This run uses the IHP SG13G2 PDK with a modified .lib file. The gates' delay, capacitance and power values were changed, so the results differ from those of the original IHP SG13G2. The other PDK files (.lef, .gds, wire RC) are unchanged.

<file path="src/rtl/noc_input_buffer.sv">
// Per-port NoC input stage: link-side FIFO, XY route computation from head flits,
// packet route hold, orphan drop. Define NOC_IBUF_STATS_EN to add the drop_count port.
module noc_input_buffer #(
    parameter int FLIT_WIDTH = 64,
    parameter int DEPTH      = 4,
    parameter int COORD_W    = 4,
    parameter int MY_X       = 0,
    parameter int MY_Y       = 0
) (
    input  logic                    clk,
    input  logic                    rst,
    input  logic [FLIT_WIDTH-1:0]   link_flit,
    input  logic                    link_valid,
    output logic                    link_ready,
    output logic [FLIT_WIDTH-1:0]   flit_out,
    output logic                    valid_out,
    input  logic                    ready_in,
    output logic [2:0]              route_port,
    output logic                    err_orphan,
    output logic [$clog2(DEPTH):0]  occupancy
`ifdef NOC_IBUF_STATS_EN
    ,
    output logic [15:0]             drop_count
`endif
);

    localparam int AW = $clog2(DEPTH);
    localparam int CW = AW + 1;

    localparam logic [CW-1:0]      FULL_COUNT = CW'(DEPTH);
    localparam logic [COORD_W-1:0] MY_X_C     = COORD_W'(MY_X);
    localparam logic [COORD_W-1:0] MY_Y_C     = COORD_W'(MY_Y);

    localparam logic [1:0] T_BODY = 2'b00;
    localparam logic [1:0] T_HEAD = 2'b01;

    localparam logic [2:0] P_LOCAL = 3'd0;
    localparam logic [2:0] P_N     = 3'd1;
    localparam logic [2:0] P_E     = 3'd2;
    localparam logic [2:0] P_S     = 3'd3;
    localparam logic [2:0] P_W     = 3'd4;

    typedef enum logic {
        IDLE,
        ACTIVE
    } state_t;

    state_t                 state_q, state_d;
    logic [FLIT_WIDTH-1:0]  mem_q [DEPTH];
    logic [FLIT_WIDTH-1:0]  mem_d [DEPTH];
    logic [AW-1:0]          wr_ptr_q, wr_ptr_d;
    logic [AW-1:0]          rd_ptr_q, rd_ptr_d;
    logic [CW-1:0]          count_q, count_d;
    logic [2:0]             route_q, route_d;

    logic [FLIT_WIDTH-1:0]  head_flit;
    logic [1:0]             head_type;
    logic [COORD_W-1:0]     dest_x;
    logic [COORD_W-1:0]     dest_y;
    logic [2:0]             route_calc;
    logic                   not_empty;
    logic                   orphan;
    logic                   fire;
    logic                   push;
    logic                   pop;

    assign head_flit = mem_q[rd_ptr_q];
    assign head_type = head_flit[FLIT_WIDTH-1 -: 2];
    assign dest_x    = head_flit[FLIT_WIDTH-3 -: COORD_W];
    assign dest_y    = head_flit[FLIT_WIDTH-3-COORD_W -: COORD_W];

    // Dimension-ordered routing: resolve X fully before Y.
    always_comb begin
        route_calc = P_LOCAL;
        if (dest_x > MY_X_C) begin
            route_calc = P_E;
        end else if (dest_x < MY_X_C) begin
            route_calc = P_W;
        end else if (dest_y > MY_Y_C) begin
            route_calc = P_N;
        end else if (dest_y < MY_Y_C) begin
            route_calc = P_S;
        end
    end

    // Output decode; a body/tail at the front while IDLE has no head and is dropped.
    always_comb begin
        not_empty  = (count_q != '0);
        orphan     = not_empty && (state_q == IDLE) && !head_type[0];
        valid_out  = not_empty && !orphan;
        link_ready = (count_q != FULL_COUNT);
        fire       = valid_out && ready_in;
        push       = link_valid && link_ready;
        pop        = fire || orphan;
        err_orphan = orphan;
        flit_out   = head_flit;
        occupancy  = count_q;
        route_port = P_LOCAL;
        if (valid_out) begin
            route_port = (state_q == ACTIVE) ? route_q : route_calc;
        end
    end

    // A head or single arriving mid-packet closes the current packet on the held route.
    always_comb begin
        state_d = state_q;
        route_d = route_q;
        case (state_q)
            IDLE: begin
                if (fire && (head_type == T_HEAD)) begin
                    state_d = ACTIVE;
                    route_d = route_calc;
                end
            end
            ACTIVE: begin
                if (fire && (head_type != T_BODY)) begin
                    state_d = IDLE;
                end
            end
            default: state_d = IDLE;
        endcase
    end

    always_comb begin
        mem_d    = mem_q;
        wr_ptr_d = wr_ptr_q;
        rd_ptr_d = rd_ptr_q;
        if (push) begin
            mem_d[wr_ptr_q] = link_flit;
            wr_ptr_d        = wr_ptr_q + AW'(1);
        end
        if (pop) begin
            rd_ptr_d = rd_ptr_q + AW'(1);
        end
        count_d = count_q + CW'(push) - CW'(pop);
    end

    always_ff @(posedge clk) begin
        if (rst) begin
            state_q  <= IDLE;
            route_q  <= P_LOCAL;
            wr_ptr_q <= '0;
            rd_ptr_q <= '0;
            count_q  <= '0;
        end else begin
            state_q  <= state_d;
            route_q  <= route_d;
            wr_ptr_q <= wr_ptr_d;
            rd_ptr_q <= rd_ptr_d;
            count_q  <= count_d;
        end
        mem_q <= mem_d;
    end

`ifdef NOC_IBUF_STATS_EN
    logic [15:0] drop_count_q, drop_count_d;

    always_comb begin
        drop_count_d = drop_count_q;
        if (orphan && (drop_count_q != 16'hFFFF)) begin
            drop_count_d = drop_count_q + 16'd1;
        end
    end

    always_ff @(posedge clk) begin
        if (rst) begin
            drop_count_q <= '0;
        end else begin
            drop_count_q <= drop_count_d;
        end
    end

    assign drop_count = drop_count_q;
`endif

endmodule

</file>
<file path="config.mk">
export PLATFORM = ihp-sg13g2
export DESIGN_NAME = noc_input_buffer
export DESIGN_NICKNAME = d
export VERILOG_FILES = /design/src/rtl/noc_input_buffer.sv
export SDC_FILE = /design/constraint.sdc
export NUM_CORES = 1
export LEC_CHECK = 0
export ABC_AREA = 1
export BUFFER_PORTS_ARGS = -buffer_cell sg13g2_buf_2
export CAP_MARGIN = 15
export CORE_MARGIN = 35
export CORE_UTILIZATION = 45
export DETAILED_ROUTE_END_ITERATION = 16
export LIB_FILES = /design/modified/sg13g2_stdcell_typ_1p20V_25C.lib
export PLACE_DENSITY = 0.67
export SLEW_MARGIN = 25
export SYNTH_ARGS = -nofsm -noshare
export SYNTH_HDL_FRONTEND = slang
export SYNTH_SLANG_ARGS = --single-unit
</file>
<file path="constraint.sdc">
create_clock -name clk -period 1.2 [get_ports clk]
set_clock_uncertainty 0.2 [all_clocks]
set_input_delay 0.18 -clock clk [delete_from_list [all_inputs] [get_ports clk]]
set_output_delay 0.18 -clock clk [all_outputs]
set_load 0.01 [all_outputs]
</file>
<file path="ihp-sg13g2_excerpts/config.mk">
# Excerpt of ihp-sg13g2/config.mk
# A value set with ?= is a default, which the design's own settings replace.
export DONT_USE_CELLS += \
sg13g2_lgcp_1 \
sg13g2_sighold \
sg13g2_slgcp_1 \
sg13g2_dfrbp_2
export MIN_ROUTING_LAYER    ?= Metal2
export MAX_ROUTING_LAYER    ?= Metal5
</file>
<file path="ihp-sg13g2_excerpts/tech.lef">
# Excerpt of ihp-sg13g2/lef/sg13g2_tech.lef
LAYER Metal2
  TYPE ROUTING ;
  DIRECTION VERTICAL ;
  PITCH 0.48 ;
  WIDTH 0.20 ;
END Metal2
LAYER Metal3
  TYPE ROUTING ;
  DIRECTION HORIZONTAL ;
  PITCH 0.42 ;
  WIDTH 0.20 ;
END Metal3
LAYER Metal4
  TYPE ROUTING ;
  DIRECTION VERTICAL ;
  PITCH 0.48 ;
  WIDTH 0.20 ;
END Metal4
LAYER Metal5
  TYPE ROUTING ;
  DIRECTION HORIZONTAL ;
  PITCH 0.42 ;
  WIDTH 0.20 ;
END Metal5
# Excerpt of ihp-sg13g2/lef/sg13g2_stdcell.lef
SITE CoreSite
  CLASS CORE ;
  SIZE 0.48 BY 3.78 ;
END CoreSite
</file>
<file path="ihp-sg13g2_excerpts/setRC.tcl">
# Excerpt of ihp-sg13g2/setRC.tcl
# Resistance in kohm and capacitance in pF, per um of wire. Final timing uses extracted values instead.
set_layer_rc -layer Metal2 -resistance 2.53519E-03 -capacitance 1.69121E-04
set_layer_rc -layer Metal3 -resistance 1.54329E-03 -capacitance 1.82832E-04
set_layer_rc -layer Metal4 -resistance 6.31424E-04 -capacitance 1.66454E-04
set_layer_rc -layer Metal5 -resistance 6.84051E-04 -capacitance 8.57431E-05
set_wire_rc -signal -resistance 2.07259E-03 -capacitance 1.73072E-04
set_wire_rc -clock -resistance 2.48603E-03 -capacitance 1.44812E-04
</file>
<file path="ihp-sg13g2_excerpts/modified/cells.lib">
/* modified .lib: these are not the original PDK's values */
/* Excerpt of the modified library that the flow read. Cells: for some kinds of gate, the type with
   the most instances after synthesis (run 1). Some cells of the worst setup path after layout (run
   1) are included. Delay tables are given for some arcs of that path, cut to the rows and columns
   near its slews and loads. Of an arc's conditions, only those that set its delay on the path are
   kept. The other tables are samples, cut to their first index points. Other cells, attributes and
   tables are omitted. */
/* /design/modified/sg13g2_stdcell_typ_1p20V_25C.lib (modified) */
library (sg13g2_stdcell_typ_1p20V_25C) {
  delay_model : table_lookup;
  capacitive_load_unit (1,pf);
  leakage_power_unit : "1pW";
  time_unit : "1ns";
  voltage_unit : "1V";
  nom_voltage : 1.2;
  power_lut_template (POWER_7x7ds1) {
    variable_1 : input_transition_time;
    variable_2 : total_output_net_capacitance;
  }
  lu_table_template (TIMING_DELAY_7x7ds1) {
    variable_1 : input_net_transition;
    variable_2 : total_output_net_capacitance;
  }
  power_lut_template (passive_POWER_7x1ds1) {
    variable_1 : input_transition_time;
  }
  cell (sg13g2_a21oi_1) {
    area : 9.072;
    cell_leakage_power : 104.174;
    pin (Y) {
      direction : "output";
      function : "!((A1*A2)+B1)";
      internal_power () {
        related_pin : "B1";
        rise_power (POWER_7x7ds1) {
          index_1 ("0.0186, 0.0966");
          index_2 ("0.001, 0.0234");
          values ( \
            "0.00227092, 0.00272402", \
            "0.00221073, 0.00247201" \
          );
        }
      }
    }
    pin (A1) {
      direction : "input";
      capacitance : 0.00265225;
    }
    pin (A2) {
      direction : "input";
      capacitance : 0.00268355;
    }
    pin (B1) {
      direction : "input";
      capacitance : 0.0025329;
    }
  }
  cell (sg13g2_a22oi_1) {
    area : 10.8486;
    pin (Y) {
      direction : "output";
      function : "!((A1*A2)+(B1*B2))";
      timing () {
        related_pin : "A2";
        timing_sense : negative_unate;
        timing_type : combinational;
        when : "(A1 * B1)";
        cell_fall (TIMING_DELAY_7x7ds1) {
          index_1 ("0.0186, 0.0966, 0.174");
          index_2 ("0.001, 0.0234, 0.039");
          values ( \
            "0.0314485, 0.0931788, 0.134911", \
            "0.0510712, 0.117445, 0.159439", \
            "0.064421, 0.138674, 0.182203" \
          );
        }
      }
    }
    pin (A1) {
      direction : "input";
      capacitance : 0.00273118;
    }
    pin (A2) {
      direction : "input";
      capacitance : 0.00272421;
    }
    pin (B1) {
      direction : "input";
      capacitance : 0.00267333;
    }
    pin (B2) {
      direction : "input";
      capacitance : 0.00265354;
    }
  }
  cell (sg13g2_and2_1) {
    area : 9.072;
    cell_leakage_power : 115.592;
    pin (X) {
      direction : "output";
      function : "(A*B)";
      timing () {
        related_pin : "A";
        timing_sense : positive_unate;
        timing_type : combinational;
        cell_rise (TIMING_DELAY_7x7ds1) {
          index_1 ("0.0186, 0.0966, 0.174");
          index_2 ("0.001, 0.0234, 0.039");
          values ( \
            "0.0464082, 0.0945574, 0.125149", \
            "0.068941, 0.117772, 0.14831", \
            "0.0837277, 0.133136, 0.163834" \
          );
        }
      }
    }
    pin (A) {
      direction : "input";
      capacitance : 0.00211032;
    }
    pin (B) {
      direction : "input";
      capacitance : 0.00210498;
    }
  }
  cell (sg13g2_buf_2) {
    area : 9.072;
    pin (X) {
      direction : "output";
      function : "A";
      timing () {
        related_pin : "A";
        timing_sense : positive_unate;
        timing_type : combinational;
        cell_fall (TIMING_DELAY_7x7ds1) {
          index_1 ("0.0186, 0.0966, 0.174");
          index_2 ("0.001, 0.0468");
          values ( \
            "0.0543325, 0.109086", \
            "0.0866225, 0.142533", \
            "0.107852, 0.165457" \
          );
        }
      }
    }
    pin (A) {
      direction : "input";
      capacitance : 0.00206922;
    }
  }
  cell (sg13g2_buf_8) {
    area : 23.5872;
    cell_leakage_power : 1011.33;
    pin (X) {
      direction : "output";
      function : "A";
    }
    pin (A) {
      direction : "input";
      capacitance : 0.00676697;
    }
  }
  cell (sg13g2_dfrbpq_1) {
    area : 48.9888;
    cell_leakage_power : 439.044;
    pin (Q) {
      direction : "output";
      function : "IQ";
    }
    pin (CLK) {
      direction : "input";
      capacitance : 0.00238192;
      internal_power () {
        rise_power (passive_POWER_7x1ds1) {
          index_1 ("0.0186, 0.0966, 0.174");
          values ( \
            "0.0128143, 0.0123662, 0.0123968" \
          );
        }
      }
    }
    pin (D) {
      direction : "input";
      capacitance : 0.00122087;
    }
    pin (RESET_B) {
      direction : "input";
      capacitance : 0.00437453;
    }
    ff (IQ,IQN) {
      clear : "RESET_B'";
      clocked_on : "CLK";
      next_state : "D";
    }
  }
  cell (sg13g2_dfrbpq_2) {
    area : 50.8032;
    pin (Q) {
      direction : "output";
      function : "IQ";
      timing () {
        related_pin : "CLK";
        timing_sense : non_unate;
        timing_type : rising_edge;
        cell_fall (TIMING_DELAY_7x7ds1) {
          index_1 ("0.0186, 0.0966");
          index_2 ("0.001, 0.0468");
          values ( \
            "0.140109, 0.192502", \
            "0.171673, 0.224006" \
          );
        }
      }
    }
    pin (CLK) {
      direction : "input";
      capacitance : 0.00238999;
    }
    pin (D) {
      direction : "input";
      capacitance : 0.00122402;
    }
    pin (RESET_B) {
      direction : "input";
      capacitance : 0.00441242;
    }
    ff (IQ,IQN) {
      clear : "RESET_B'";
      clocked_on : "CLK";
      next_state : "D";
    }
  }
  cell (sg13g2_inv_1) {
    area : 5.4432;
    cell_leakage_power : 65.5233;
    pin (Y) {
      direction : "output";
      function : "!(A)";
      timing () {
        related_pin : "A";
        timing_sense : negative_unate;
        timing_type : combinational;
        cell_rise (TIMING_DELAY_7x7ds1) {
          index_1 ("0.0186, 0.0966");
          index_2 ("0.001, 0.0234");
          values ( \
            "0.0129558, 0.053485", \
            "0.025095, 0.0802488" \
          );
        }
      }
    }
    pin (A) {
      direction : "input";
      capacitance : 0.00212191;
    }
  }
  cell (sg13g2_nand2_1) {
    area : 7.2576;
    cell_leakage_power : 83.683;
    pin (Y) {
      direction : "output";
      function : "!(A*B)";
    }
    pin (A) {
      direction : "input";
      capacitance : 0.00253962;
    }
    pin (B) {
      direction : "input";
      capacitance : 0.00262075;
    }
  }
  cell (sg13g2_nand2_2) {
    area : 10.8864;
    pin (Y) {
      direction : "output";
      function : "!(A*B)";
      timing () {
        related_pin : "B";
        timing_sense : negative_unate;
        timing_type : combinational;
        cell_fall (TIMING_DELAY_7x7ds1) {
          index_1 ("0.0186, 0.0966");
          index_2 ("0.001, 0.0468");
          values ( \
            "0.036223, 0.14384", \
            "0.0619439, 0.183765" \
          );
        }
      }
    }
    pin (A) {
      direction : "input";
      capacitance : 0.00492063;
    }
    pin (B) {
      direction : "input";
      capacitance : 0.00502755;
    }
  }
  cell (sg13g2_nor2_1) {
    area : 7.2576;
    cell_leakage_power : 77.9481;
    pin (Y) {
      direction : "output";
      function : "!(A+B)";
      internal_power () {
        related_pin : "B";
        rise_power (POWER_7x7ds1) {
          index_1 ("0.0186, 0.0966, 0.174");
          index_2 ("0.001, 0.0234, 0.039");
          values ( \
            "0.00257644, 0.00305833, 0.00306122", \
            "0.00248022, 0.00276618, 0.00280715", \
            "0.00265795, 0.00274067, 0.00276263" \
          );
        }
      }
    }
    pin (A) {
      direction : "input";
      capacitance : 0.00212848;
    }
    pin (B) {
      direction : "input";
      capacitance : 0.00204334;
    }
  }
  cell (sg13g2_nor2_2) {
    area : 10.8864;
    pin (Y) {
      direction : "output";
      function : "!(A+B)";
      timing () {
        related_pin : "A";
        timing_sense : negative_unate;
        timing_type : combinational;
        cell_rise (TIMING_DELAY_7x7ds1) {
          index_1 ("0.0186, 0.0966, 0.174");
          index_2 ("0.001, 0.0234");
          values ( \
            "0.0370309, 0.0998308", \
            "0.0589644, 0.128684", \
            "0.070115, 0.151086" \
          );
        }
      }
    }
    pin (A) {
      direction : "input";
      capacitance : 0.00406232;
    }
    pin (B) {
      direction : "input";
      capacitance : 0.00392302;
    }
  }
  cell (sg13g2_nor3_2) {
    area : 16.3296;
    pin (Y) {
      direction : "output";
      function : "!(A+B+C)";
      timing () {
        related_pin : "C";
        timing_sense : negative_unate;
        timing_type : combinational;
        cell_fall (TIMING_DELAY_7x7ds1) {
          index_1 ("0.0186, 0.0966");
          index_2 ("0.001, 0.0468, 0.078");
          values ( \
            "0.0206009, 0.0705365, 0.103035", \
            "0.0407871, 0.114173, 0.149348" \
          );
        }
      }
    }
    pin (A) {
      direction : "input";
      capacitance : 0.00403178;
    }
    pin (B) {
      direction : "input";
      capacitance : 0.00402626;
    }
    pin (C) {
      direction : "input";
      capacitance : 0.00390029;
    }
  }
  cell (sg13g2_tiehi) {
    area : 7.2576;
    cell_leakage_power : 50.5175;
    pin (L_HI) {
      direction : "output";
      function : "1";
    }
  }
  cell (sg13g2_xnor2_1) {
    area : 14.5152;
    cell_leakage_power : 153.866;
    pin (Y) {
      direction : "output";
      function : "!(A^B)";
      timing () {
        related_pin : "A";
        timing_sense : non_unate;
        timing_type : combinational;
        cell_rise (TIMING_DELAY_7x7ds1) {
          index_1 ("0.0186, 0.0966");
          index_2 ("0.001, 0.0234");
          values ( \
            "0.0407971, 0.139811", \
            "0.0614534, 0.163937" \
          );
        }
      }
    }
    pin (A) {
      direction : "input";
      capacitance : 0.00399147;
    }
    pin (B) {
      direction : "input";
      capacitance : 0.0036127;
    }
  }
}
</file>
# results with the modified .lib
# Yosys cells after proc, flatten, opt, wreduce, memory -nomap -nowiden
# Index checks and enable logic that the tools add are counted.
[word_totals]
regBits = 267
inputBits = 68
out_inout_bits = 73
wordCells = 50
[op_classes]
addsub = 4
magnitude_cmp = 5
n_eq_ne = 2
muxes = 13
bitwise = 3
n_reduce_logical = 14
[op_table]
columns = ["cell", "count"]
rows = [
  ["$bwmux W256", 1],
  ["$mux W64", 3],
  ["$bmux W64 S2", 1],
  ["$demux W64 S2", 1],
  ["$mux W3", 3],
  ["$gt A4 B1 Y1 const B", 2],
  ["$logic_and A1 B1 Y1", 8],
  ["$ge A3 B3 Y1 const B", 2],
  ["$not A2 Y3", 2],
  ["$add A2 B1 Y2 const B", 2],
  ["$add A3 B1 Y3", 1],
  ["$lt A3 B1 Y1 const B", 1],
  ["$mux W1", 3],
  ["$ne A3 B3 Y1 const B", 1],
  ["$reduce_bool A3 Y1", 1],
  ["$sub A3 B1 Y3", 1],
  ["$eq A2 B1 Y1 const B", 1],
  ["$logic_not A1 Y1", 2],
  ["$pmux W1 S2", 1],
  ["$reduce_and A2 Y1", 1],
  ["$reduce_bool A2 Y1", 1],
  ["$logic_or A1 B1 Y1", 1],
  ["$not A1 Y1", 1],
]

# Depth between registers and ports, before layout
# Gate-level depths: netlist (run 1).
[depth]
depth_word = 12
ltp_mapped = 14
depth_no_buf = 13

# Least setup slack after synthesis (run 1)
# OpenSTA, ideal clock, no wires.
[synth_timing]
path_type = "flip-flop to output port"
from = "register rd_ptr_q[0]"
to = "output port route_port[0]"
arrival_ps = 738
t_required_ps = 820
setup_slack_ps = 82
stages_incl_launch_ff = 11
path_buffers = 3
cell_sequence = "dfrbpq_1 -> buf_8 -> buf_8 -> buf_8 -> a21oi_2 -> a22oi_1 -> nor2_2 -> nand2_2 -> a21oi_2 -> nor2_1 -> nor3_1"
[synth_between]
word_cells_on_any_way = 14
classes_between = "order compare: 2; mux: 7; bitwise: 1; reduce/logical: 4"
[synth_rtl]
columns = ["element", "line", "text"]
rows = [
  ["start: declaration", "52", "logic [AW-1:0] rd_ptr_q, rd_ptr_d;"],
  ["start signal: assignment", "149", "rd_ptr_q <= rd_ptr_d;"],
  ["$not A2 Y3 (not written as such)", "67", "assign head_flit = mem_q[rd_ptr_q];"],
  ["$bmux W64 S2", "67", ""],
  ["$mux W64 (not written as such) (2 in a row)", "67", ""],
  ["named net flit_out[59]", "15", "output logic [FLIT_WIDTH-1:0] flit_out,"],
  ["$gt A4 B1 Y1", "75", "if (dest_x > MY_X_C) begin"],
  ["$mux W3", "75", ""],
  ["$mux W3", "100", "route_port = (state_q == ACTIVE) ? route_q : route_calc;"],
  ["$mux W3", "99", "if (valid_out) begin"],
  ["end: declaration", "18", "output logic [2:0] route_port,"],
]
# The timed path passes the listed nets, and every way through them passes these cells. The select of a mux whose other input is x is not followed.

# Worst setup path after layout (run 1)
[layout_timing]
from = "register rd_ptr_q[0]"
to = "output port route_port[1]"
[layout_between]
elab_chain_len = 9
word_cells_on_any_way = 12
classes_between = "order compare: 1; mux: 6; bitwise: 1; reduce/logical: 4"
[layout_lines]
columns = ["element", "line"]
rows = [
  ["$not A2 Y3 (not written as such) (*)", "67"],
  ["$bmux W64 S2 (*)", "67"],
  ["$mux W64 (not written as such) (*) (2 in a row)", "67"],
  ["parallel branches: the longest is 4 deep, another holds $gt A4 B1 Y1", "n/a"],
  ["$mux W3 (*)", "99"],
]
# Every way passes the cells marked *. The select of a mux whose other input is x is not followed.

# Use of the excerpt's cells after synthesis (run 1)
[synth_cell_usage]
columns = ["cell", "count", "area_um2"]
rows = [
  ["a21oi_1", 335, 3039.1],
  ["nor2_1", 273, 1981.3],
  ["dfrbpq_1", 266, 13031.0],
  ["nand2_1", 128, 929.0],
  ["inv_1", 77, 419.1],
  ["a22oi_1", 63, 683.5],
  ["buf_8", 28, 660.4],
  ["buf_2", 27, 244.9],
  ["nor2_2", 9, 98.0],
  ["nand2_2", 8, 87.1],
  ["nor3_2", 5, 81.6],
  ["xnor2_1", 3, 43.5],
  ["and2_1", 3, 27.2],
  ["tiehi", 1, 7.3],
  ["types not in the excerpt (11)", 123, 1721.9],
  ["all cells", 1349, 23055.0],
]

# Cell delays on the worst setup path of the routed design (run 1)
# Loads are pin plus wire capacitance. Wire resistance can move a delay away from a plain table lookup.
[layout_path_start]
path_type = "flip-flop to output port"
launch_clock_arrival_ns = 0.2446
[layout_arcs]
columns = ["cell", "pins", "edge_in_out", "input_wire_delay_ns", "in_slew_ns", "fanout", "output_load_pF", "arc_delay_ns", "out_arrival_ns"]
rows = [
  ["dfrbpq_2", "CLK -> Q", "rise -> fall", 0.0000, 0.0208, 2, 0.0157, 0.1578, 0.4024],
  ["buf_8", "A -> X", "fall -> fall", 0.0001, 0.0311, 8, 0.0605, 0.0798, 0.4823],
  ["buf_8", "A -> X", "fall -> fall", 0.0006, 0.0330, 2, 0.0102, 0.0651, 0.5480],
  ["a21oi_2", "A1 -> Y", "fall -> rise", 0.0001, 0.0178, 1, 0.0059, 0.0370, 0.5850],
  ["a22oi_1", "A2 -> Y", "rise -> fall", 0.0001, 0.0342, 2, 0.0096, 0.0593, 0.6444],
  ["nor2_2", "A -> Y", "fall -> rise", 0.0001, 0.0515, 1, 0.0069, 0.0637, 0.7082],
  ["nand2_2", "B -> Y", "rise -> fall", 0.0000, 0.0480, 2, 0.0098, 0.0677, 0.7760],
  ["buf_2", "A -> X", "fall -> fall", 0.0001, 0.0488, 2, 0.0071, 0.0742, 0.8502],
  ["buf_2", "A -> X", "fall -> fall", 0.0001, 0.0222, 1, 0.0115, 0.0683, 0.9186],
  ["nor2_2", "B -> Y", "fall -> rise", 0.0002, 0.0267, 1, 0.0112, 0.0610, 0.9798],
  ["nor3_2", "C -> Y", "rise -> fall", 0.0002, 0.0619, 1, 0.0027, 0.0342, 1.0142],
  ["buf_2", "A -> X", "fall -> fall", 0.0000, 0.0239, 1, 0.0141, 0.0720, 1.0862],
]
[layout_capture]
arrival_ns = 1.0865
t_required_ns = 0.8200
setup_slack_ns = -0.2665

# results with the modified .lib
==> flow_metrics.py, run 1 <==
metrics = {
    "synthesis": {
        "mappedNetlistArea_mm2": 0.0231,
        "synth-simple-area-share": 0.144,
        "ys_ff_latch": 266,
        "synthXorXnorAreaFrac": 0.00252,
        "synthMuxAreaShare": 0,
        "yosysWarnings": 1,
        "seq_area_frac_synth": 0.565,
        "synth_compound_area_frac": 0.197,
        "yosysUniqueCellTypes": 25,
        "syn_avg_cell_area_um2": 17.1,
        "synthCells": 1349,
        "synth_comb_area_leader": "compound AO/OA/AOI/OAI gates",
    },
    "run": {
        "drv_cap": 0,
    },
    "min_path": {
        "hp-class": "reg -> reg",
        "min_to": "mem_q[223]",
        "min_path_cells": 2,
        "min-delay-start": "mem_q[223]",
    },
    "timing": {
        "grt_setup_unrepaired": "yes",
        "max_freq_mhz": 682,
        "setup_violations": 91,
        "finalMaxSlewViolations": 0,
        "min_period_ns": 1.47,
        "worstMarginPinSlew_ns": 0.177,
        "slew_headroom": 0.930,
        "finalHoldViolCount": 0,
        "fin_crit_sh": 1.22,
        "drv_fanout": 0,
        "setup_ws_ns": -0.267,
    },
    "clock_network": {
        "clock_latency_ns": 0.25,
        "clkTransAtPathRegs_ns": 0.02,
        "cts_max_level": 3,
        "cts.sinks": 266,
        "clockBufferDepth": 3,
        "clockRootBuffer": "buf_8",
        "cts_buffers": 43,
        "cts_tree": "done",
    },
    "global_routing": {
        "antenna_found_initial": 0,
        "grt_pass1_wl_um": 74600,
        "grtUsageTotal": 0.0698,
        "first_global_vias": 11200,
        "grt-ovfl-total": 0,
        "grt_max_degree": 9,
    },
    "drt": {
        "drc": 0,
        "wl_metal4_um": 1040,
        "wl_per_cell_um": 25.1,
        "drt_pre_antenna_iters": 4,
        "first_iter_violations": 535,
        "antenna_left": 0,
        "wl_metal3_um": 20400,
        "via_per_inst": 5.36,
        "wl_metal2_um": 29900,
        "vias": 10900,
        "wl_um": 51300,
    },
    "floorplanning": {
        "die_x_um": 296,
        "dieArea_mm2": 0.0878,
        "ios": 141,
        "tap_cells": 0,
        "start_util": 0.457,
        "die_y_um": 296,
        "num_rows": 59,
        "coreArea_mm2": 0.0504,
    },
    "outcome": {
        "violations": "negative setup slack",
        "status": "complete, but fails checks",
    },
    "worst_setup_path": {
        "rr_endpoint": "route_q[0]",
        "r2r_slack_ns": -0.20,
        "worstSetupEndpointType": "output pin",
        "worstPathMaxFanout": 8,
        "slowest_stage": "dfrbpq_2",
        "path_cells": "buf_8 -> buf_8 -> a21oi_2 -> a22oi_1 -> nor2_2 -> nand2_2 -> buf_2 -> buf_2 -> nor2_2 -> nor3_2 -> buf_2",
        "path_common_cell": "buf_2",
        "critPathLaunchType": "register",
        "criticalPathCategory": "reg -> out",
        "reg2reg_from": "rd_ptr_q[0]",
        "worstPathArrival_ns": 1.09,
        "ff2ff_path_depth": 17,
        "worstPathRequired_ns": 0.82,
        "critPathMaxStageDelay_ns": 0.16,
    },
    "layout": {
        "layout_commonest_cell": "a21oi_1",
        "area_delta_synth_final_pct": 52.5,
        "layout_common_cells": "a21oi_1, tiehi, dfrbpq_1",
        "fin_area_mm2": 0.0352,
        "antenna_cells": 0,
        "drive_gt1_frac": 0.342,
        "n_fill_cell": 2199,
        "fin_cells": 2043,
        "nets": 2106,
    },
    "placement": {
        "pre_cts_ws_ns": -0.0608,
        "dp_hpwl_um": 36400,
        "place_congestion": 0.511,
        "placedCellCount": 1868,
        "io_buffer_count": 139,
        "placed_area_mm2": 0.0264,
    },
    "power_and_ir_drop": {
        "peakVddDrop_v": 0.0149,
        "powerDensity_mw_per_mm2": 1250,
        "leakagePower_uw": 1.35,
    },
}
[cell usage after synthesis, drive strengths merged]
cell type | instances | share of area
xor2 | 1 | 0.00063
nand2 | 136 | 0.044
nor2b | 2 | 0.0011
a21oi | 391 | 0.17
xnor2 | 3 | 0.0019
dfrbpq | 266 | 0.57
tielo | 1 | 0.00031
buf | 103 | 0.071
tiehi | 1 | 0.00031
nor2 | 282 | 0.090
a22oi | 63 | 0.030
nor3 | 14 | 0.0071
inv | 83 | 0.021
and2 | 3 | 0.0012
[power by group]
part | switching (uW) | total [uW] | internal, uW
clock | 2410 | 7000 | 4590
sequential | 1620 | 22100 | 20500
combinational | 6810 | 15000 | 8150
total | 10800 | 44100 | 33200
[stage by stage]
stage / TNS, ns / power [uW] / hold slack (ns) / util
floorplan: 0 / 27700 / 0.0230 / -
global placement: -1.27 / 31500 / 0.0295 / 0.523
detailed placement: -2.17 / 31900 / 0.0332 / 0.523
CTS: -8.09 / 41800 / 0.0398 / 0.624
global route: -19.65 / 46200 / 0.0511 / 0.697
finish: -9.43 / 44100 / 0.0393 / 0.697
[routing by layer]
metal / vias to the layer above / part of all wire / global-route usage
Metal4: 0 / 0.020 / 0
Metal3: 169 / 0.40 / 0.107
Metal1: 5833 / - / -
Metal2: 4939 / 0.58 / 0.179
Metal5: - / 0 / 0
[worst max-delay path by stage]
stage / startpoint / end / slack (ns)
after CTS: rd_ptr_q[0] / route_port[0] / -0.23
after detailed placement: link_valid / mem_q[253] / -0.06
after global routing: rd_ptr_q[0] / route_port[1] / -0.36
after global placement: link_valid / mem_q[255] / -0.06
after floorplan: rd_ptr_q[0] / route_port[0] / 0.08
final: rd_ptr_q[0] / route_port[1] / -0.27
[flip-flops by register name (all words and copies together) (netlist names)]
register and cells:
rd_ptr_q 2, route_q 2, occupancy 3, wr_ptr_q 2, state_q 1, mem_q 256
[cells by family after synthesis]
family,count (synthesis)
AOI/OAI and AO/OA,454
buffers and inverters,186
and+or+nand+nor,437
other,2
DFF,266
xor gates and xnor gates,4
[worst max-delay path, delay by kind of cell, from the launching register on]
family,cells,cell delay (ns)
compound gates,2,0.10
buf+inv,5,0.36
flops,1,0.16
simple gates,4,0.22
[timing repair]
action	4_1_cts	5_1_grt
resized for setup	241	428
pin swaps	35	58
endpoints found under the setup margin	113	265
setup buffers	33	45
hold buffers	68	0
cloned	0	0
hold endpoints to repair	263	0
[layout make-up]
| class | count | area, um2 | area share |
|---|---|---|---|
| Clock buffer | 49 | 2030 | 0.0577 |
| Tie cell | 267 | 1940 | 0.0551 |
| Timing Repair Buffer | 482 | 8780 | 0.250 |
| Multi-Input combinational cell | 895 | 8860 | 0.252 |
| Sequential cell | 266 | 13000 | 0.371 |
| Clock inverter | 1 | 18.1 | 0.000516 |
| Inverter | 83 | 495 | 0.0141 |
Power figures use the tool's default switching activity.
==> inputs of run 2 (changes only) <==
--- a/config.mk
+++ b/config.mk
@@ -6,13 +6,12 @@
 export NUM_CORES = 1
 export LEC_CHECK = 0
 export ABC_AREA = 1
-export BUFFER_PORTS_ARGS = -buffer_cell sg13g2_buf_2
 export CAP_MARGIN = 15
 export CORE_MARGIN = 35
 export CORE_UTILIZATION = 45
 export DETAILED_ROUTE_END_ITERATION = 16
+export DONT_BUFFER_PORTS = 1
 export LIB_FILES = /design/modified/sg13g2_stdcell_typ_1p20V_25C.lib
-export PLACE_DENSITY = 0.67
 export SLEW_MARGIN = 25
 export SYNTH_ARGS = -nofsm -noshare
 export SYNTH_HDL_FRONTEND = slang
# results with the modified .lib
==> run 2 against run 1 <==
Net effect:
- highest routed layer unchanged
- the run still ends with negative setup slack unresolved
- design area shrank 7.6%
- utilization shrank 5.3 points
- non-clock buffer count shrank 146
- global-route usage shrank 0.11 points
- combinational power shrank 13%
- flip-flop and latch count is the same
- count of clock-buffer cells in the layout is the same
- largest cell class unchanged
- hold slack lost 0.0014 ns
- die area is the same
- largest power group unchanged
==> flow_metrics.py, run 2 (synthesized netlist as in run 1, its figures left out) <==
metrics = {
    "layout": {
        "largest_reg_flops": 256,
        "antenna_cells": 0,
        "top_register": "mem_q",
        "regArea_mm2": 0.0130,
        "nets": 1960,
        "area_delta_synth_final_pct": 40.8,
        "n_fill_cell": 2343,
        "multi_input_comb_area_mm2": 0.00862,
        "layout_common_cells": "a21oi_1, tiehi, dfrbpq_1",
        "layout_commonest_cell": "a21oi_1",
        "drive_gt1_frac": 0.266,
    },
    "floorplanning": {
        "start_util": 0.457,
        "die_y_um": 296,
        "dieArea_mm2": 0.0878,
        "tap_cells": 0,
        "num_rows": 59,
        "die_x_um": 296,
        "coreArea_mm2": 0.0504,
        "ios": 141,
    },
    "drt": {
        "drc": 0,
        "wl_um": 49700,
        "antenna_left": 0,
        "wl_per_cell_um": 26.2,
        "via_per_inst": 5.54,
        "vias": 10500,
        "drt_pre_antenna_iters": 4,
        "first_iter_violations": 483,
    },
    "global_routing": {
        "grt_max_degree": 11,
        "grt-ovfl-total": 0,
        "grtUsageTotal": 0.0687,
        "first_global_vias": 10600,
        "antenna_found_initial": 0,
        "grt_pass1_wl_um": 72700,
    },
    "timing": {
        "slew_headroom": 0.927,
        "finalMaxSlewViolations": 0,
        "finalHoldViolCount": 0,
        "drv_fanout": 0,
        "grt_setup_unrepaired": "yes",
        "setup_tns_ns": -8.88,
        "min_period_ns": 1.46,
        "setup_violations": 74,
        "fin_crit_sh": 1.22,
        "setup_ws_ns": -0.264,
        "max_freq_mhz": 683,
        "worstMarginPinSlew_ns": 0.184,
    },
    "worst_setup_path": {
        "r2r_slack_ns": -0.16,
        "worstSetupEndpointType": "output pin",
        "crit_end": "route_port[0]",
        "worstPathArrival_ns": 1.08,
        "worstPathRequired_ns": 0.82,
        "worstPathMaxFanout": 8,
        "criticalPathCategory": "reg -> out",
        "ff2ff_path_depth": 14,
        "rr_endpoint": "route_q[0]",
        "critPathLaunchType": "register",
        "cp-startpoint": "rd_ptr_q[0]",
        "reg2reg_from": "rd_ptr_q[0]",
    },
    "clock_network": {
        "cts_max_level": 3,
        "cts.sinks": 266,
        "clock_latency_ns": 0.25,
        "clockBufferDepth": 3,
        "clockRootBuffer": "buf_8",
        "cts_tree": "done",
        "cts_buffers": 43,
        "clkTransAtPathRegs_ns": 0.02,
    },
    "placement": {
        "io_buffer_count": 0,
        "pre_cts_ws_ns": -0.0640,
        "place_congestion": 0.512,
        "dp_hpwl_um": 35300,
    },
    "outcome": {
        "status": "complete, but fails checks",
        "violations": "negative setup slack",
    },
    "power_and_ir_drop": {
        "powerDensity_mw_per_mm2": 1300,
        "peakVddDrop_v": 0.0449,
        "leakagePower_uw": 1.41,
    },
    "min_path": {
        "hp-class": "reg -> reg",
    },
    "run": {
        "drv_cap": 0,
    },
}
## run 2: changes by cell type in the layout (fill, tap and decap cells not counted), sizes merged
cell	previous run	this run
buf	463	317
## run 2: report_power, final
| group | switching [uW] | total (uW) | internal [uW] |
|---|---|---|---|
| Combinational | 6370 | 13100 | 6770 |
| Clock | 2410 | 6990 | 4590 |
| Sequential | 1600 | 22100 | 20500 |
## run 2: worst max-delay path, cell delays in order (launching register included)
cell and delay (ns):
dfrbpq_2 0.19, inv_8 0.02, buf_4 0.09, buf_1 0.07
nand2_1 0.07, a22oi_1 0.09, nor2_1 0.06, a21oi_2 0.06
nor2_2 0.04, nor3_2 0.06, buf_2 0.08
## run 2: final cells by class
class | instances | area share
Clock buffer | 49 | 0.0624
Tie cell | 267 | 0.0597
Clock inverter | 1 | 0.000559
Inverter | 83 | 0.0149
Multi-Input combinational cell | 895 | 0.266
Timing Repair Buffer | 336 | 0.195
Sequential cell | 266 | 0.402
## run 2: stage by stage
| step | cell area, um2 | util | power [uW] | cells | hold slack [ns] |
|---|---|---|---|---|---|
| after CTS | 30000 | 0.596 | 40000 | 1885 | 0.00630 |
| after global routing | 32500 | 0.644 | 44300 | 1897 | 0.0475 |
| after floorplan | 25000 | - | 27700 | 1614 | 0.0230 |
| after detailed placement | 25100 | 0.498 | 30700 | 1731 | 0.0293 |
| after global placement | 25100 | 0.498 | 30300 | 1731 | 0.0275 |
| final | 32500 | 0.644 | 42200 | 1897 | 0.0379 |
## run 2: timing repair
item | CTS | global route
cloned | 0 | 0
gates resized for setup | 226 | 319
setup buffers | 40 | 30
setup endpoints to repair | 146 | 271
endpoints found under the hold margin | 266 | 0
pin swaps | 62 | 65
hold buffers | 68 | 0
## run 2: how the worst min path moves through the flow
| stage | depth (start not counted) | slack [ns] | endpoint | startpoint |
|---|---|---|---|---|
| after floorplan | 2 | 0.02 | mem_q[12] | mem_q[12] |
| after global placement | 1 | 0.03 | state_q | rst |
| after global routing | 2 | 0.05 | mem_q[66] | mem_q[66] |
| after detailed placement | 1 | 0.03 | state_q | rst |
| final | 2 | 0.04 | mem_q[115] | mem_q[115] |
| after CTS | 6 | 0.006 | mem_q[75] | link_valid |
## run 2: routing by layer
layer | wire length (um) | vias up | track usage
Metal1 | - | 5553 | -
Metal2 | 27900 | 4815 | 0.171
Metal3 | 21000 | 146 | 0.109
Metal4 | 782 | 0 | 0.000381
Metal5 | 0 | - | 0
==> inputs of run 3 (changes only) <==
--- a/config.mk
+++ b/config.mk
@@ -8,7 +8,7 @@
 export ABC_AREA = 1
 export CAP_MARGIN = 15
 export CORE_MARGIN = 35
-export CORE_UTILIZATION = 45
+export CORE_UTILIZATION = 44
 export DETAILED_ROUTE_END_ITERATION = 16
 export DONT_BUFFER_PORTS = 1
 export LIB_FILES = /design/modified/sg13g2_stdcell_typ_1p20V_25C.lib
==> constraint.sdc (replaced) <==
create_clock -name clk -period 1.7 [get_ports clk]
set_clock_uncertainty 0.2 [all_clocks]
set_input_delay 0.255 -clock clk [delete_from_list [all_inputs] [get_ports clk]]
set_output_delay 0.255 -clock clk [all_outputs]
set_load 0.01 [all_outputs]
# results with the modified .lib
==> run 3 against run 2 <==
Net effect:
- the run now ends clean
- design area decreased by 14%
- non-clock buffer count decreased by 85
- first-iteration DRC count increased by 9.9%
- highest routed layer unchanged
- flip-flop and latch count unchanged
- die area increased by 1.7%
- final cell count decreased by 4.5%
- hold slack improved by 0.0031 ns
- largest cell class unchanged
- power decreased by 38%
==> flow_metrics.py, run 3 (synthesized netlist as in run 1, its figures left out) <==
metrics = {
    "floorplanning": {
        "ios": 141,
        "start_util": 0.452,
        "num_rows": 59,
        "die_x_um": 299,
        "coreArea_mm2": 0.0510,
        "die_y_um": 299,
        "dieArea_mm2": 0.0894,
        "tap_cells": 0,
    },
    "timing": {
        "worstMarginPinSlew_ns": 0.290,
        "finalHoldViolCount": 0,
        "setup_ws_ns": 0.132,
        "max_freq_mhz": 638,
        "finalMaxSlewViolations": 0,
        "slew_headroom": 0.885,
        "drv_fanout": 0,
        "min_period_ns": 1.57,
        "setup_violations": 0,
        "fin_crit_sh": 0.922,
        "grt_setup_unrepaired": "yes",
    },
    "power_and_ir_drop": {
        "peakVddDrop_v": 0.0116,
        "leakagePower_uw": 1.48,
        "powerDensity_mw_per_mm2": 940,
    },
    "outcome": {
        "status": "completed",
    },
    "run": {
        "drv_cap": 0,
    },
    "global_routing": {
        "grtUsageTotal": 0.0645,
        "grt_max_degree": 11,
        "use_metal4": 0,
        "grt-ovfl-total": 0,
        "busiest_layer": "Metal2",
        "grtUsagemetal3": 0.102,
        "grt_pass1_wl_um": 68900,
        "antenna_found_initial": 0,
        "metal2_usage": 0.162,
        "first_global_vias": 10100,
    },
    "drt": {
        "drt_pre_antenna_iters": 4,
        "antenna_left": 0,
        "drc": 0,
        "wl_um": 44800,
        "via_per_inst": 5.45,
        "first_iter_violations": 531,
        "vias": 9867,
        "wl_per_cell_um": 24.7,
    },
    "clock_network": {
        "cts_tree": "done",
        "clockBufferDepth": 3,
        "clkTransAtPathRegs_ns": 0.02,
        "clockRootBuffer": "buf_8",
        "cts_max_level": 3,
        "cts.sinks": 266,
        "clock_latency_ns": 0.24,
        "cts_buffers": 43,
    },
    "worst_setup_path": {
        "crit_buf_inv": 3,
        "path_common_cell": "buf_1",
        "path_depth": 5,
        "path_cells": "buf_1 -> buf_1 -> buf_1 -> a21oi_1 -> a22oi_1",
        "critPathLaunchType": "register",
        "r2r_slack_ns": 0.22,
        "critPathMaxStageDelay_ns": 0.19,
        "worstPathRequired_ns": 1.24,
        "slowest_stage": "dfrbpq_1",
        "worstSetupEndpointType": "output pin",
        "ff2ff_path_depth": 10,
        "criticalPathCategory": "reg -> out",
        "worstPathMaxFanout": 8,
        "worstPathArrival_ns": 1.11,
        "crit_family": "buffers and inverters",
    },
    "layout": {
        "area_delta_synth_final_pct": 21.1,
        "drive_gt1_frac": 0.0960,
        "layout_commonest_cell": "a21oi_1",
        "nets": 1875,
        "n_fill_cell": 2793,
        "largest_reg_flops": 256,
        "layout_common_cells": "a21oi_1, nor2_1, tiehi",
        "antenna_cells": 0,
        "top_register": "mem_q",
        "post-route-util": 0.548,
    },
    "placement": {
        "io_buffer_count": 0,
        "dp_hpwl_um": 34900,
        "place_congestion": 0.494,
        "pre_cts_ws_ns": 0.166,
    },
    "min_path": {
        "hp-class": "reg -> reg",
        "min_path_cells": 2,
    },
}
==> run 3: final cells by class <==
cell class | count | area (um2) | share of cell area
clock buffers | 49 | 2030 | 0.0726
clock inverters | 1 | 18.1 | 0.000650
repair buffers | 251 | 2510 | 0.0901
multi-input cells | 895 | 7910 | 0.283
inverters | 83 | 477 | 0.0171
flip-flops and latches | 266 | 13000 | 0.467
tie cells | 267 | 1940 | 0.0694
==> run 3: per-layer routing <==
layer	routed length [um]	part of all wire
Metal5	0	0
Metal4	569	0.013
Metal3	19400	0.43
Metal2	24900	0.55
==> run 3: worst reg2reg max path, stage by stage (launching register included) <==
cell and delay (ns):
dfrbpq_2 0.19, inv_8 0.03, buf_1 0.09, buf_1 0.11, nand2_2 0.07, nand2_2 0.05, nand2_1 0.07, nor3_1 0.10
nand2_2 0.10, a21oi_1 0.05, dlygate4sd3_1 0.32
==> run 3: metrics by stage <==
| step | instance area, um2 | hold WS [ns] | instances | setup TNS (ns) | power, uW |
|---|---|---|---|---|---|
| after global routing | 27900 | 0.0516 | 1812 | -0.00701 | 27700 |
| after detailed placement | 24700 | 0.0339 | 1692 | 0 | 21400 |
| after floorplan | 25000 | 0.0230 | 1614 | 0 | 19500 |
| final | 27900 | 0.0410 | 1812 | 0 | 26200 |
| after CTS | 27900 | 0.0401 | 1810 | 0 | 26500 |
| after global placement | 24700 | 0.0298 | 1692 | 0 | 21200 |
==> run 3: final timing paths <==
check	endpoint	from
setup / recovery	flit_out[27]	rd_ptr_q[1]
hold / removal	mem_q[7]	mem_q[7]
setup reg to reg	state_q	rd_ptr_q[0]
hold reg to reg	mem_q[7]	mem_q[7]
==> run 3: power by group <==
group	switching [uW]	internal [uW]
sequential	952	14500
clock	1690	3240
combinational	3610	2300
==> run 3: repair_timing <==
item                                    CTS  global route
pin swaps                                 0             1
gates resized for setup                   4             9
endpoints found under the setup margin   20            31
setup buffers                             0             1
hold buffers                             68             0
hold endpoints to repair                266             0
